[config.mk]
export PLATFORM = ihp-sg13g2
export DESIGN_NAME = sn74hc595_trio_seg8_receiver
export DESIGN_NICKNAME = d
export VERILOG_FILES = /design/src/rtl/sn74hc595_trio_seg8_receiver.sv
export SDC_FILE = /design/constraint.sdc
export NUM_CORES = 1
export LEC_CHECK = 0
export BUFFER_PORTS_ARGS = -buffer_cell sg13g2_buf_2
export CAP_MARGIN = 15
export CORE_AREA = 20 20 123 167
export DETAILED_ROUTE_END_ITERATION = 6
export DIE_AREA = 0 0 143 187
export PLACE_DENSITY = 0.79
export SYNTH_ARGS = -nofsm -noshare
export SYNTH_HDL_FRONTEND = slang
export SYNTH_SLANG_ARGS = --single-unit
[constraint.sdc]
create_clock -name clk -period 1.8 [get_ports clk]
set_input_delay 0.36 -clock clk [delete_from_list [all_inputs] [get_ports clk]]
set_output_delay 0.36 -clock clk [all_outputs]
set_load 0.01 [all_outputs]
[src/rtl/sn74hc595_trio_seg8_receiver.sv]
// Receive side of the three-digit SN74HC595 display bus: oversamples clk_serial/data/load,
// rebuilds the 24-bit frame and decodes the common-anode codes back to BCD and point position.
module sn74hc595_trio_seg8_receiver #(
  parameter int SYNC_STAGES = 2
) (
  input  logic        clk,
  input  logic        rst_n,
  input  logic        clk_serial,
  input  logic        data,
  input  logic        load,
  output logic [23:0] frame,
  output logic [3:0]  num0,
  output logic [3:0]  num1,
  output logic [3:0]  num2,
  output logic [1:0]  point_pos,
  output logic        valid,
  output logic        code_err,
  output logic        frame_err
);

  logic [SYNC_STAGES-1:0] clk_sync_r;
  logic [SYNC_STAGES-1:0] data_sync_r;
  logic [SYNC_STAGES-1:0] load_sync_r;
  logic                   clk_dly_r;
  logic                   load_dly_r;

  logic [23:0] sr_r;
  logic [4:0]  cnt_r;

  logic        shift_s;
  logic        load_s;
  logic        good_s;
  logic [23:0] sr_next_s;
  logic [4:0]  cnt_next_s;
  logic [3:0]  dig0_s;
  logic [3:0]  dig1_s;
  logic [3:0]  dig2_s;
  logic [2:0]  lit_s;
  logic [1:0]  pos_s;
  logic        bad_code_s;

  // Segment bits are inverted first, so the table is in lit-segment (g..a) form.
  function automatic logic [3:0] seg_to_bcd(input logic [7:0] code);
    logic [6:0] seg;
    seg = ~code[6:0];
    case (seg)
      7'h3F:   return 4'd0;
      7'h06:   return 4'd1;
      7'h5B:   return 4'd2;
      7'h4F:   return 4'd3;
      7'h66:   return 4'd4;
      7'h6D:   return 4'd5;
      7'h7D:   return 4'd6;
      7'h07:   return 4'd7;
      7'h7F:   return 4'd8;
      7'h6F:   return 4'd9;
      default: return 4'hF;
    endcase
  endfunction

  function automatic logic [1:0] point_index(input logic [2:0] lit);
    if (lit[0]) begin
      return 2'd1;
    end else if (lit[1]) begin
      return 2'd2;
    end else if (lit[2]) begin
      return 2'd3;
    end else begin
      return 2'd0;
    end
  endfunction

  function automatic logic multi_lit(input logic [2:0] lit);
    return (lit & (lit - 3'd1)) != 3'd0;
  endfunction

  // Input synchronisers plus one delay flop for edge detection on clk_serial and load.
  always_ff @(posedge clk or negedge rst_n) begin
    if (!rst_n) begin
      clk_sync_r  <= '0;
      data_sync_r <= '0;
      load_sync_r <= '0;
      clk_dly_r   <= 1'b0;
      load_dly_r  <= 1'b0;
    end else begin
      clk_sync_r  <= {clk_sync_r[SYNC_STAGES-2:0], clk_serial};
      data_sync_r <= {data_sync_r[SYNC_STAGES-2:0], data};
      load_sync_r <= {load_sync_r[SYNC_STAGES-2:0], load};
      clk_dly_r   <= clk_sync_r[SYNC_STAGES-1];
      load_dly_r  <= load_sync_r[SYNC_STAGES-1];
    end
  end

  assign shift_s = clk_sync_r[SYNC_STAGES-1] & ~clk_dly_r;
  assign load_s  = load_sync_r[SYNC_STAGES-1] & ~load_dly_r;

  // A shift coinciding with a load is applied first, so the latch sees the post-shift frame.
  always_comb begin
    sr_next_s  = sr_r;
    cnt_next_s = cnt_r;
    if (shift_s) begin
      sr_next_s = {sr_r[22:0], data_sync_r[SYNC_STAGES-1]};
      if (cnt_r != 5'd31) begin
        cnt_next_s = cnt_r + 5'd1;
      end else begin
        cnt_next_s = cnt_r;
      end
    end else begin
      sr_next_s  = sr_r;
      cnt_next_s = cnt_r;
    end
  end

  always_comb begin
    dig0_s     = seg_to_bcd(sr_next_s[7:0]);
    dig1_s     = seg_to_bcd(sr_next_s[15:8]);
    dig2_s     = seg_to_bcd(sr_next_s[23:16]);
    lit_s      = {~sr_next_s[23], ~sr_next_s[15], ~sr_next_s[7]};
    pos_s      = point_index(lit_s);
    bad_code_s = (dig0_s == 4'hF) | (dig1_s == 4'hF) | (dig2_s == 4'hF) | multi_lit(lit_s);
    good_s     = load_s & (cnt_next_s == 5'd24);
  end

  // Shift register and bit counter; the count restarts on every load.
  always_ff @(posedge clk or negedge rst_n) begin
    if (!rst_n) begin
      sr_r  <= 24'h0;
      cnt_r <= 5'd0;
    end else begin
      sr_r  <= sr_next_s;
      cnt_r <= load_s ? 5'd0 : cnt_next_s;
    end
  end

  // Output latch: status updates on every load, decoded fields only on a 24-bit load.
  always_ff @(posedge clk or negedge rst_n) begin
    if (!rst_n) begin
      frame     <= 24'h0;
      num0      <= 4'h0;
      num1      <= 4'h0;
      num2      <= 4'h0;
      point_pos <= 2'd0;
      valid     <= 1'b0;
      code_err  <= 1'b0;
      frame_err <= 1'b0;
    end else begin
      valid <= load_s;
      if (load_s) begin
        frame_err <= ~good_s;
      end
      if (good_s) begin
        frame     <= sr_next_s;
        num0      <= dig0_s;
        num1      <= dig1_s;
        num2      <= dig2_s;
        point_pos <= pos_s;
        code_err  <= bad_code_s;
      end
    end
  end

endmodule

### After elaboration in Yosys (flattened, before gate mapping)

Index checks and enable logic that the tools add are counted.

* register bits: 78
* input bits: 5
* output and inout port bits: 41
* word-level logic and storage cells: 79

* multiplexer cells: 10
* bitwise operators: 16
* equal/unequal tests: 35
* add/sub/neg operators: 2
* reductions and logical operators: 1

Operator list (count)
* == test 7 bit, second input constant: 21
* case mux 4 bit (10 select lines): 3
* == test 7 x 3 -> 1 bit, second input constant: 6
* two-way mux 24 bit: 1
* == test 7 x 6 -> 1 bit, second input constant: 3
* NOT 7 bit: 3
* two-way mux 5 bit: 3
* == test 4 bit, second input constant: 3
* two-way mux 2 bit: 3
* NOT 1 bit: 6
* adder 5 x 1 -> 5 bit, second input constant: 1
* == test 5 bit, second input constant: 1
* inequality test 5 bit, second input constant: 1
* AND 1 bit: 3
* AND 3 bit: 1
* bitwise OR 1 bit: 3
* nonzero test 3 bit: 1
* subtractor 3 x 1 -> 3 bit, second input constant: 1

### Depth between registers and ports, before layout

Gate-level depths: netlist (run 1).

* depth in word-level cells: 10
* gate-level depth with buffers: 10
* depth with buffers taken out: 8

### Worst setup path before layout (run 1)

Ideal clock, no wire load.

* path type: reg-to-reg
* start point: register clk_dly_r
* end point: register num2[1]
* setup slack: 494 ps
* arrival: 1181 ps
* path buffers: 2
* cell stages (with the launch flop): 10
* cell sequence: dfrbpq_1 nand2b_1 buf_2 buf_4 mux2_1 nor4_2 nand2b_1 nor2_1 nor4_1 o21ai_1

* word-level cells in the longest chain between the ends: 6

Ends and longest elaborated chain
* from (decl): RTL line 24 `logic clk_dly_r;`
* from (signal assigned): RTL line 89 `clk_dly_r <= clk_sync_r[SYNC_STAGES-1];`
* NOT 1 bit *: RTL line 94 `assign shift_s = clk_sync_r[SYNC_STAGES-1] & ~clk_dly_r;`
* AND 1 bit *: RTL line 94
* two-way mux 24 bit: RTL line 101 `if (shift_s) begin`
* NOT 7 bit: RTL line 45 `seg = ~code[6:0];`
* == test 7 bit (tied with other cells): RTL line 46 `case (seg)`
* case mux 4 bit (10 select lines): RTL line 46
* to (signal assigned): RTL line 155 `num2 <= dig2_s;`
* to (decl): RTL line 14 `output logic [3:0] num2,`

Mark *: on every way between the ends. The rest lies on a longest branch, timed or not.
A chain may end at the register's enable or synchronous reset.

### Final worst setup path (run 1)

* start point: register clk_sync_r[1]
* end point: register num0[0]

* word-level cells in the longest chain between the ends: 5

Ends and longest elaborated chain
* from (decl): RTL line 21 `logic [SYNC_STAGES-1:0] clk_sync_r;`
* from (signal assigned): RTL line 86 `clk_sync_r <= {clk_sync_r[SYNC_STAGES-2:0], clk_serial};`
* AND 1 bit *: RTL line 94
* two-way mux 24 bit *: RTL line 101
* named net sr_next_s[6]: RTL line 33 `logic [23:0] sr_next_s;`
* NOT 7 bit *: RTL line 45
* == test 7 bit (tied with other cells): RTL line 46
* case mux 4 bit (10 select lines) *: RTL line 46
* to (signal assigned): RTL line 153 `num0 <= dig0_s;`
* to (decl): RTL line 12 `output logic [3:0] num0,`

Mark *: on every way through the listed nets, which the timed path passes. The rest lies on a longest branch.

==> impl_results.md, run 1 <==
- Total Power: 5.20 mW
- I/O pin count: 46
- Initial Util: 48.3%
- Worst Path Buf+Inv: 3
- Top Family by Delay on Critical Path: simple AND/OR/NAND/NOR gates
- Largest cells by area after synthesis: dfrbpq_1 (54%), mux2_1 (12%), o21ai_1 (4.2%)
- First DRT Iteration DRCs: 211
- Slew Viols, Final: 0
- Antenna diodes: 0
- Vias/cell: 6.44
- Clock power share: 36.0%
- Total CTS buffers: 17
- Vias in the first global route: 3079
- Count of final hold-check violations: 0
- Maximum vdd ir drop: 9.62 mV
- Critical path type: reg -> reg
- Placer congestion estimate: 0.485
- FMAX: around 0.6 GHz
- Depth of the worst hold-timing path: 1
- RSZ-0062 raised after global routing: false
- Via count: 3112
- Sw Ratio: roughly a fifth
- Design area: approximately 8500 um^2
- R2R depth: 9
- CP peak stage delay: ~0.25 ns
- Clk slew on worst S/H paths: 0.03 ns
- Int Power: between 4 and 5 mW
- Count leader, synth: dfrbpq_1
- Total track usage: roughly 6.7%
- Placed cell area: around 7700 um^2
- Total Routed Length: approximately 13 mm
- # port buffers: between 40 and 50
- CP Cell Sequence: nor2b_2, buf_1, mux2_1, inv_1, nand4_1, inv_1, or4_1, nand3_1, mux2_1
- Largest net degree at the start of global routing: 17
- CP required: 1.97 ns
- P_sw: 1.05 mW
- Die Area: 26700 um^2
- WHS: 0.157 ns
- Post-CTS Hold Buffers: 0
- CTS tree: done
- Synth top area share: 53.7%
- Worst-Margin Slew: 0.298 ns
- Mean Syn Cell Area: 18.1 um^2
- Worst Setup End Kind: flip-flop
- Tmin final: between 1.5 and 2 ns
- Syn_nets: between 300 and 400
- Detail Placement HPWL: 9.69 mm
- Part of the Yosys area used for sequential elements: 53.7%
- Mapped Cells: 394
- Class of the worst hold path: in -> reg
- Crit path max fanout: 7
- Most frequent cells after synthesis: dfrbpq_1 (78), mux2_1 (47), o21ai_1 (33)
- Ys flop type: dfrbpq_1
- Worst skew pair latency: 0.29 ns
- Skew final: ~0.0085 ns
- Combinational share of power: approximately an eighth
- TritonCTS Sinks: 78
- Well Taps: 0
- Final #Nets: 488
- Worst EP arrival: ~1.8 ns
- Die X: 143 um
- ANT nets after route: 0
- Total congestion overflow: 0
- Max-fanout violation count: 1
- Leak: between 400 and 500 nW
- Largest area contributor in the netlist: dfrbpq_1
- Clk buf depth: 2
- Ys Warns: 1
- Metal2 WL: 6.98 mm
- DRC: 0
- Critical Path Slowest Stage Cell: mux2_1
- Outcome: finished with violations
- Register bit count reported by yosys: 78
- Root buf cell: buf_8
- P&R area growth vs syn: 18.8%
- Sequential share of power: 51.0%
- H-Tree Depth: 4
- First-pass GRT wire length: 19.9 mm
- Metal3 routed wirelength: between 4 and 5 mm
- Drt wl/cell: around 26 um
- Routed wire length on Metal4: between 600 and 700 um
- Crit path launch type: flip-flop
- Final Setup Violations: 0
- Max-cap violation count: 0
- Share of cells above drive strength 1: 16.1%
- Core area: ~15000 um^2
- Post-route setup TNS: 0 ns
- Power density cells: 614 nW/um^2
- Standard-cell row count: 38
- Slew HR: 88.1%
- Tcrit/Tclk final: 92.6%
- Die Ht: 187 um
- Critical path depth: 9
- Antenna violations before repair: 0
- Failing checks: max-fanout violations
- First-pass detailed-route iteration total: 4
- Count of cell types in the netlist: 30
- Synth Cell Area: 7120 um^2
[final timing paths]
kind                                                from                  endpoint  slack, ns
worst max-delay path             clk_sync_r[1]$_DFF_PN0_       num0[0]$_DFFE_PN0P_       0.13
worst min-delay path                                load  load_sync_r[0]$_DFF_PN0_       0.16
worst max register to register   clk_sync_r[1]$_DFF_PN0_       num0[0]$_DFFE_PN0P_       0.13
worst min register to register  data_sync_r[0]$_DFF_PN0_  data_sync_r[1]$_DFF_PN0_       0.19
max in group asynchronous                          rst_n      frame[0]$_DFFE_PN0P_       1.00
min in group asynchronous                          rst_n       num2[1]$_DFFE_PN0P_       0.32
[area by class of cell]
class | instances | area (um^2)
clock buffers | 17 | 749
clock inverters | 2 | 10.9
fillers | 770 | 6300
inverters | 22 | 120
multi-input cells | 270 | 2950
flip-flops and latches | 78 | 3820
repair buffers | 94 | 809
[power by group through the flow]
stage / clock (mW) / sequential [mW] / combinational (mW)
6_report: 1.87 / 2.65 / 0.673
5_1_grt: 1.97 / 2.67 / 0.743
4_1_cts: 1.91 / 2.65 / 0.659
3_5_place_dp: 0 / 2.67 / 0.651
3_3_place_gp: 0 / 2.66 / 0.634
2_1_floorplan: 0 / 2.62 / 0.516
[what timing repair did]
item | CTS | global route
endpoints found under the hold margin | 0 | 0
setup endpoints to repair | 16 | 5
resized for setup | 0 | 3
pin swaps | 1 | 0
setup buffers | 3 | 0
cloned | 0 | 0
[state kept, by name (all words and copies together) (netlist names)]
register and cells:
frame 24, sr_r 24, cnt_r 5, num0 4
num1 4, num2 4, clk_sync_r 2, data_sync_r 2
load_sync_r 2, point_pos 2, clk_dly_r 1, code_err 1
frame_err 1, load_dly_r 1, valid 1
[routing by layer]
layer / track usage (%) / share of wire [%] / vias up
Metal1: - / - / 1603
Metal2: 18.7 / 56 / 1405
Metal3: 9.33 / 39 / 104
Metal4: 0 / 5.0 / 0
Metal5: 0 / 0 / -
[stage by stage]
stage	setup WS, ns	instances	util [%]
floorplan	0.494	394	-
detailed placement	-0.0470	461	51.9
CTS	0.0246	483	57.2
finish	0.133	483	57.3
global placement	0.0126	461	51.9
global route	0.0276	483	57.3
[cell usage in the layout (no fill, tap or decap)]
cell	Yosys	final
and3_1	3	3
and2_1	8	8
nor2b_2	1	1
nand4_1	8	8
nor2_1	30	30
buf_16	0	16
nor4_2	1	2
a21o_1	7	7
buf_4	6	4
a21oi_1	19	19
or4_1	2	2
xnor2_1	1	1
buf_1	12	36
a221oi_1	2	2
o21ai_1	33	33
buf_2	5	54
mux2_1	47	47
dfrbpq_1	78	78
nor4_1	7	6
nor3_1	22	22
nand3_1	9	9
nand2_1	29	29
a22oi_1	3	3
or2_1	4	4
xor2_1	5	5
nand2b_1	8	8
nand3b_1	5	5
buf_8	1	1
and4_1	2	2
inv_1	22	24
nor2b_1	14	14
[worst register-to-register path: cells and delay by family (launching register included)]
family        cells  stage delay, ns
simple gates      4            0.62
flops             1            0.20
mux               2            0.38
buf+inv           3            0.35
[cells by family (layout without fill, tap and decap cells)]
logic type | after synthesis | in the layout | synth area share [%]
muxes | 47 | 47 | 12.0
AOI/OAI and AO/OA | 64 | 64 | 8.74
buffers and inverters | 46 | 135 | 5.10
xor gates and xnor gates | 6 | 6 | 1.22
DFF | 78 | 78 | 53.7
and+or+nand+nor | 153 | 153 | 19.3
Note: power is estimated with default switching activity, not from simulation.
==> run 2, diff against run 1 <==
--- a/config.mk
+++ b/config.mk
@@ -7,10 +7,10 @@
 export LEC_CHECK = 0
 export BUFFER_PORTS_ARGS = -buffer_cell sg13g2_buf_2
 export CAP_MARGIN = 15
-export CORE_AREA = 20 20 123 167
+export CORE_AREA = 20 20 142 145
 export DETAILED_ROUTE_END_ITERATION = 6
-export DIE_AREA = 0 0 143 187
-export PLACE_DENSITY = 0.79
+export DIE_AREA = 0 0 162 165
+export PLACE_DENSITY = 0.78
 export SYNTH_ARGS = -nofsm -noshare
 export SYNTH_HDL_FRONTEND = slang
 export SYNTH_SLANG_ARGS = --single-unit
==> run 2 against run 1 <==
The flow still finishes with violations (max-fanout violations); sequential power about the same; largest power group unchanged; critical endpoint is now num1[0]$_DFFE_PN0P_; final area is 4.4% lower; critical path type unchanged; final cell count up 0.21%; count of clock-buffer cells in the layout unchanged.
==> impl_results.md, run 2 (synthesis results as in run 1) <==
- Outcome: finished with violations
- Failing checks: max-fanout violations
- Via count: 3183 (+2.3%)
- Initial Util: 48.5% (+0.21 points)
- Vias/cell: 6.58 (+2.1%)
- Reg2Reg Capture Point: num1[0]$_DFFE_PN0P_
- Metal3 routed wirelength: 5.35 mm (+8.2%)
- FMAX: 0.593 GHz (-1.2%)
- First-pass detailed-route iteration total: 5 (+1)
- Count of final hold-check violations: 0 (unchanged)
- R2R depth: 10 (+1)
- First-pass GRT wire length: 20.2 mm (+1.3%)
- H-Tree Depth: 4 (unchanged)
- Largest net degree at the start of global routing: 17 (unchanged)
- Share of cells above drive strength 1: 15.1% (-1.1 points)
- Max-cap violation count: 0 (unchanged)
- Total CTS buffers: 17 (unchanged)
- Metal2 WL: 6.65 mm (-4.6%)
- Worst Hold Endpoint: clk_sync_r[0]$_DFF_PN0_
- Vias in the first global route: 3194 (+3.7%)
- Critical Path Slowest Stage Cell: dfrbpq_1
- ANT nets after route: 0 (unchanged)
- Worst skew pair latency: 0.34 ns (+0.05 ns)
- Core area: 14700 um^2 (-0.44%)
- Most frequent cells in the layout: dfrbpq_1 (78), buf_2 (51), mux2_1 (47)
- CP Cell Sequence: nor2b_2, buf_2, buf_1, buf_1, nand2_1, o21ai_1, and4_1, nor4_1, nor4_1, a21oi_1
- Depth of the worst hold-timing path: 1 (unchanged)
- Slew Viols, Final: 0 (unchanged)
- CTS tree: done
- I/O pin count: 46 (unchanged)
- Standard-cell row count: 32 (-16%)
- Crit path max fanout: 8 (+1)
- Root buf cell: buf_4
- Most common cell after layout, fill and taps aside: dfrbpq_1
- Skew final: 0.00572 ns (-0.00283 ns)
- Crit path launch type: flip-flop
- Post-route setup TNS: 0 ns (unchanged)
- Routed wire length on Metal4: 481 um (-23%)
- First DRT Iteration DRCs: 248 (+18%)
- Post-Layout Cell Count: 484 (+0.21%)
- Critical path depth: 10 (+1)
- Maximum vdd ir drop: 8.77 mV (-8.9%)
- Tcrit/Tclk final: 93.7% (+1.1 points)
- Tmin final: 1.69 ns (+0.0201 ns)
- Cell total after placement: 465 (+0.87%)
- Detail Placement HPWL: 9.57 mm (-1.2%)
- Clk slew on worst S/H paths: 0.04 ns (about the same)
- Antenna diodes: 0 (unchanged)
- Number of post-CTS setup repair buffers: 0 (-3)
- Clk buf depth: 2 (unchanged)
- Top Family by Delay on Critical Path: simple AND/OR/NAND/NOR gates
- Slew HR: 89.3% (+1.2 points)
- Worst-Margin Slew: 0.269 ns (-0.0295 ns)
- Total track usage: 6.65% (-0.067 points)
- Leak: 456 nW (+0.85%)
- DRC: 0 (unchanged)
- CP required: 2.02 ns (+0.05 ns)
- P&R area growth vs syn: 13.5%
- Drt wl/cell: 25.8 um (-0.69%)
- Max-fanout violation count: 1 (unchanged)
- RSZ-0062 raised after global routing: false
- Worst EP arrival: 1.90 ns (+0.06 ns)
- Die Ht: 165 um (-12%)
- Util after Layout: 55.0% (-2.3 points)
- Worst Setup End Kind: flip-flop
- Worst Path Buf+Inv: 3 (unchanged)
- Final Setup Violations: 0 (unchanged)
- Class of the worst hold path: in -> reg
- Total Routed Length: 12.5 mm (-0.49%)
- Well Taps: 0 (unchanged)
- Die X: 162 um (+13%)
- Power density cells: 548 nW/um^2 (-11%)
- Final #Nets: 489 (+0.20%)
- Total congestion overflow: 0 (unchanged)
- Worst hold path startpoint: clk_serial
- Die Area: 26700 um^2 (about the same)
- # port buffers: 45 (unchanged)
- TritonCTS Sinks: 78 (unchanged)
- Total Power: 4.43 mW (-15%)
- CP peak stage delay: 0.21 ns (-0.04 ns)
- Critical path type: reg -> reg
- FF-to-FF setup slack: 0.11 ns (-0.02 ns)
- Top Registers: frame (24), sr_r (24), cnt_r (5)
- Placer congestion estimate: 0.502 (+3.4%)
- WHS: 0.110 ns (-0.0476 ns)
- Antenna violations before repair: 0 (unchanged)
- Reg2reg start: clk_sync_r[1]$_DFF_PN0_
-- run 2: cell types whose count changed in the layout (fill, tap and decap cells not counted) --
cell	change
nor3_2	+2
buf_2	-3
nor4_2	-1
nor4_1	+1
buf_8	+15
buf_1	+7
buf_16	-16
buf_4	-2
nor3_1	-2
-- run 2: power by group --
| part | internal [mW] | switching, mW |
|---|---|---|
| clock network | 0.673 | 0.448 |
| registers | 2.52 | 0.124 |
| logic | 0.289 | 0.377 |
| total | 3.48 | 0.949 |
-- run 2: layout make-up --
class | count | area [um^2]
Fill cell | 810 | 6600
Sequential cell | 78 | 3820
Multi-Input combinational cell | 270 | 2950
Timing Repair Buffer | 95 | 789
Clock buffer | 17 | 392
Inverter | 22 | 120
Clock inverter | 2 | 10.9
-- run 2: worst max path at each step --
stage	end	slack, ns	from
after global placement	code_err$_DFFE_PN0P_	0.22	clk_sync_r[1]$_DFF_PN0_
after CTS	num2[0]$_DFFE_PN0P_	0.06	clk_sync_r[1]$_DFF_PN0_
after detailed placement	num2[0]$_DFFE_PN0P_	0.09	clk_sync_r[1]$_DFF_PN0_
after global routing	num1[0]$_DFFE_PN0P_	0.002	clk_sync_r[1]$_DFF_PN0_
after floorplan	num2[1]$_DFFE_PN0P_	0.49	clk_dly_r$_DFF_PN0_
final	num1[0]$_DFFE_PN0P_	0.11	clk_sync_r[1]$_DFF_PN0_
-- run 2: routing by layer --
| metal | vias up | share of wire [%] | GRT usage, % |
|---|---|---|---|
| Metal5 | - | 0.024 | 0 |
| Metal1 | 1610 | - | - |
| Metal4 | 2 | 3.9 | 0.0700 |
| Metal3 | 122 | 43 | 10.2 |
| Metal2 | 1449 | 53 | 17.2 |
-- run 2: stage by stage --
stage | setup slack, ns | area, um^2
3_5_place_dp | 0.0865 | 7670
6_report | 0.113 | 8080
2_1_floorplan | 0.494 | 7120
4_1_cts | 0.0573 | 8070
5_1_grt | 0.00225 | 8080
3_3_place_gp | 0.224 | 7670
-- run 2: what timing repair did --
item / in CTS / in global routing
hold buffers: 0 / 0
setup endpoints to repair: 0 / 2
gates resized for setup: 0 / 3
==> run 3, diff against run 2 <==
--- a/config.mk
+++ b/config.mk
@@ -8,6 +8,7 @@
 export BUFFER_PORTS_ARGS = -buffer_cell sg13g2_buf_2
 export CAP_MARGIN = 15
 export CORE_AREA = 20 20 142 145
+export CTS_BUF_LIST = sg13g2_buf_16
 export DETAILED_ROUTE_END_ITERATION = 6
 export DIE_AREA = 0 0 162 165
 export PLACE_DENSITY = 0.78
==> run 3 against run 2 <==
The run still ends with max-fanout violations unresolved; worst hold slack improved by 0.084 ns; combinational power rose by 0.8%; critical path depth did not move; via count did not move; critical endpoint is now num1[3]$_DFFE_PN0P_; largest cell class unchanged.
==> impl_results.md, run 3 (synthesis results as in run 1) <==
- Fillers: 783 (-3.3%)
- Placed cell area: 7670 um^2 (unchanged)
- Area occupied by multi-input gates: 2950 um^2 (unchanged)
- Crit path max fanout: 8 (unchanged)
- Slew Viols, Final: 0 (unchanged)
- ANT nets after route: 0 (unchanged)
- TritonCTS Sinks: 78 (unchanged)
- Antenna diodes: 0 (unchanged)
- Failing checks: max-fanout violations
- Final Worst Setup Slack: 0.0939 ns (-0.0192 ns)
- First DRT Iteration DRCs: 230 (-7.3%)
- Via count: 3183 (unchanged)
- Well Taps: 0 (unchanged)
- Count of final hold-check violations: 0 (unchanged)
- Post-CTS Hold Buffers: 0 (unchanged)
- Crit path launch type: flip-flop
- Maximum vdd ir drop: 9.72 mV (+11%)
- Tmin final: 1.71 ns (+0.0192 ns)
- Tcrit/Tclk final: 94.8% (+1.1 points)
- Drt wl/cell: 26.1 um (+1.2%)
- Clk slew on worst S/H paths: 0.03 ns (about the same)
- CTS tree: done
- Power density cells: 620 nW/um^2 (+13%)
- Initial Util: 48.5% (unchanged)
- Class of the worst hold path: reg -> reg
- Leak: 444 nW (-2.6%)
- Vias in the first global route: 3214 (+0.63%)
- Die Area: 26700 um^2 (unchanged)
- Total track usage: 6.64% (-0.015 points)
- Top Registers: frame (24), sr_r (24), cnt_r (5)
- Total Routed Length: 12.6 mm (+1.2%)
- Detail Placement HPWL: 9.57 mm (unchanged)
- Share of cells above drive strength 1: 14.9% (-0.21 points)
- Metal2 WL: 6.74 mm (+1.3%)
- RSZ-0062 raised after global routing: false
- Die X: 162 um (unchanged)
- Max-cap violation count: 0 (unchanged)
- Post-route setup TNS: 0 ns (unchanged)
- FMAX: 0.586 GHz (-1.1%)
- Most frequent cells in the layout: dfrbpq_1 (78), buf_2 (50), mux2_1 (47)
- Vias/cell: 6.58 (unchanged)
- Critical path type: reg -> reg
- Final Setup Violations: 0 (unchanged)
- Total CTS buffers: 17 (unchanged)
- Largest net degree at the start of global routing: 17 (unchanged)
- Worst skew pair latency: 0.21 ns (-0.13 ns)
- Total congestion overflow: 0 (unchanged)
- DRC: 0 (unchanged)
- I/O pin count: 46 (unchanged)
- Core area: 14700 um^2 (unchanged)
- Post-Layout Cell Count: 484 (unchanged)
- Clk buf depth: 2 (unchanged)
- Root buf cell: buf_16
- H-Tree Depth: 4 (unchanged)
- Reg area: 3820 um^2 (unchanged)
- Most common cell after layout, fill and taps aside: dfrbpq_1
- Skew final: 0.00821 ns (+0.00249 ns)
- Die Ht: 165 um (unchanged)
- Number of post-CTS setup repair buffers: 0 (unchanged)
- Outcome: finished with violations
- Final #Nets: 489 (unchanged)
- P&R area growth vs syn: 18.8%
- CP required: 1.88 ns (-0.14 ns)
- Metal3 routed wirelength: 5.34 mm (-0.13%)
- Setup WS pre-CTS: 0.0865 ns (unchanged)
- First-pass GRT wire length: 20.2 mm (about the same)
- Max-fanout violation count: 1 (unchanged)
- Resized Gates After CTS: 0 (unchanged)
- First-pass detailed-route iteration total: 4 (-1)
- Util after Layout: 57.6% (+2.6 points)
- Antenna violations before repair: 0 (unchanged)
- Placer congestion estimate: 0.502 (unchanged)
- Worst-Margin Slew: 0.262 ns (-0.00698 ns)
- Routed wire length on Metal4: 539 um (+12%)
- Standard-cell row count: 32 (unchanged)
- Slew HR: 89.6% (+0.28 points)
- Cell total after placement: 465 (unchanged)
- Design area: 8460 um^2 (+4.7%)
- Worst Setup End Kind: flip-flop
- Max layer used: Metal5
- # port buffers: 45 (unchanged)
- Worst EP arrival: 1.78 ns (-0.12 ns)
-- run 3: changes by cell type in the layout (fill, tap and decap cells not counted) --
cell / before / now
buf_1: 43 / 44
buf_16: 0 / 17
buf_2: 51 / 50
buf_4: 2 / 1
buf_8: 16 / 0
-- run 3: cell type report --
type / instances / share of cell area [%]
clock buffers: 17 / 9.11
clock inverters: 2 / 0.129
inverters: 22 / 1.42
multi-input cells: 270 / 34.9
flip-flops and latches: 78 / 45.2
repair buffers: 95 / 9.31
-- run 3: metal layers --
metal   vias to the layer above  global-route usage [%]
Metal5                        -                       0
Metal4                        3                  0.0875
Metal3                      125                    10.2
Metal2                     1443                    17.2
Metal1                     1612                       -
-- run 3: path summary, 6_finish.rpt --
check	start	cells after the start	end	slack, ns
setup reg to reg	clk_sync_r[1]$_DFF_PN0_	10	num1[3]$_DFFE_PN0P_	0.09
hold / removal	clk_sync_r[0]$_DFF_PN0_	0	clk_sync_r[1]$_DFF_PN0_	0.19
hold reg to reg	clk_sync_r[0]$_DFF_PN0_	0	clk_sync_r[1]$_DFF_PN0_	0.19
max in group asynchronous	rst_n	3	frame[6]$_DFFE_PN0P_	0.96
setup / recovery	clk_sync_r[1]$_DFF_PN0_	10	num1[3]$_DFFE_PN0P_	0.09
min in group asynchronous	rst_n	1	sr_r[13]$_DFF_PN0_	0.38
-- run 3: report_power, final --
| group | switching (mW) | internal (mW) |
|---|---|---|
| Combinational | 0.383 | 0.289 |
| Clock | 0.557 | 1.36 |
| Sequential | 0.124 | 2.53 |
-- run 3: worst max-delay path, cell delays in order (launching register included) --
cell and delay, ns:
dfrbpq_1 0.20, nor2b_2 0.18, buf_2 0.16, buf_1 0.19
buf_1 0.15, nand2_1 0.07, o21ai_1 0.09, and4_1 0.21
nor4_1 0.08, nor3_1 0.15, a21oi_1 0.07
-- run 3: per-stage QoR --
step	hold slack [ns]	total power, mW
finish	0.193	5.24
global route	0.208	5.41
CTS	0.204	5.26
detailed placement	0.195	3.32
global placement	0.185	3.29
floorplan	0.184	3.13
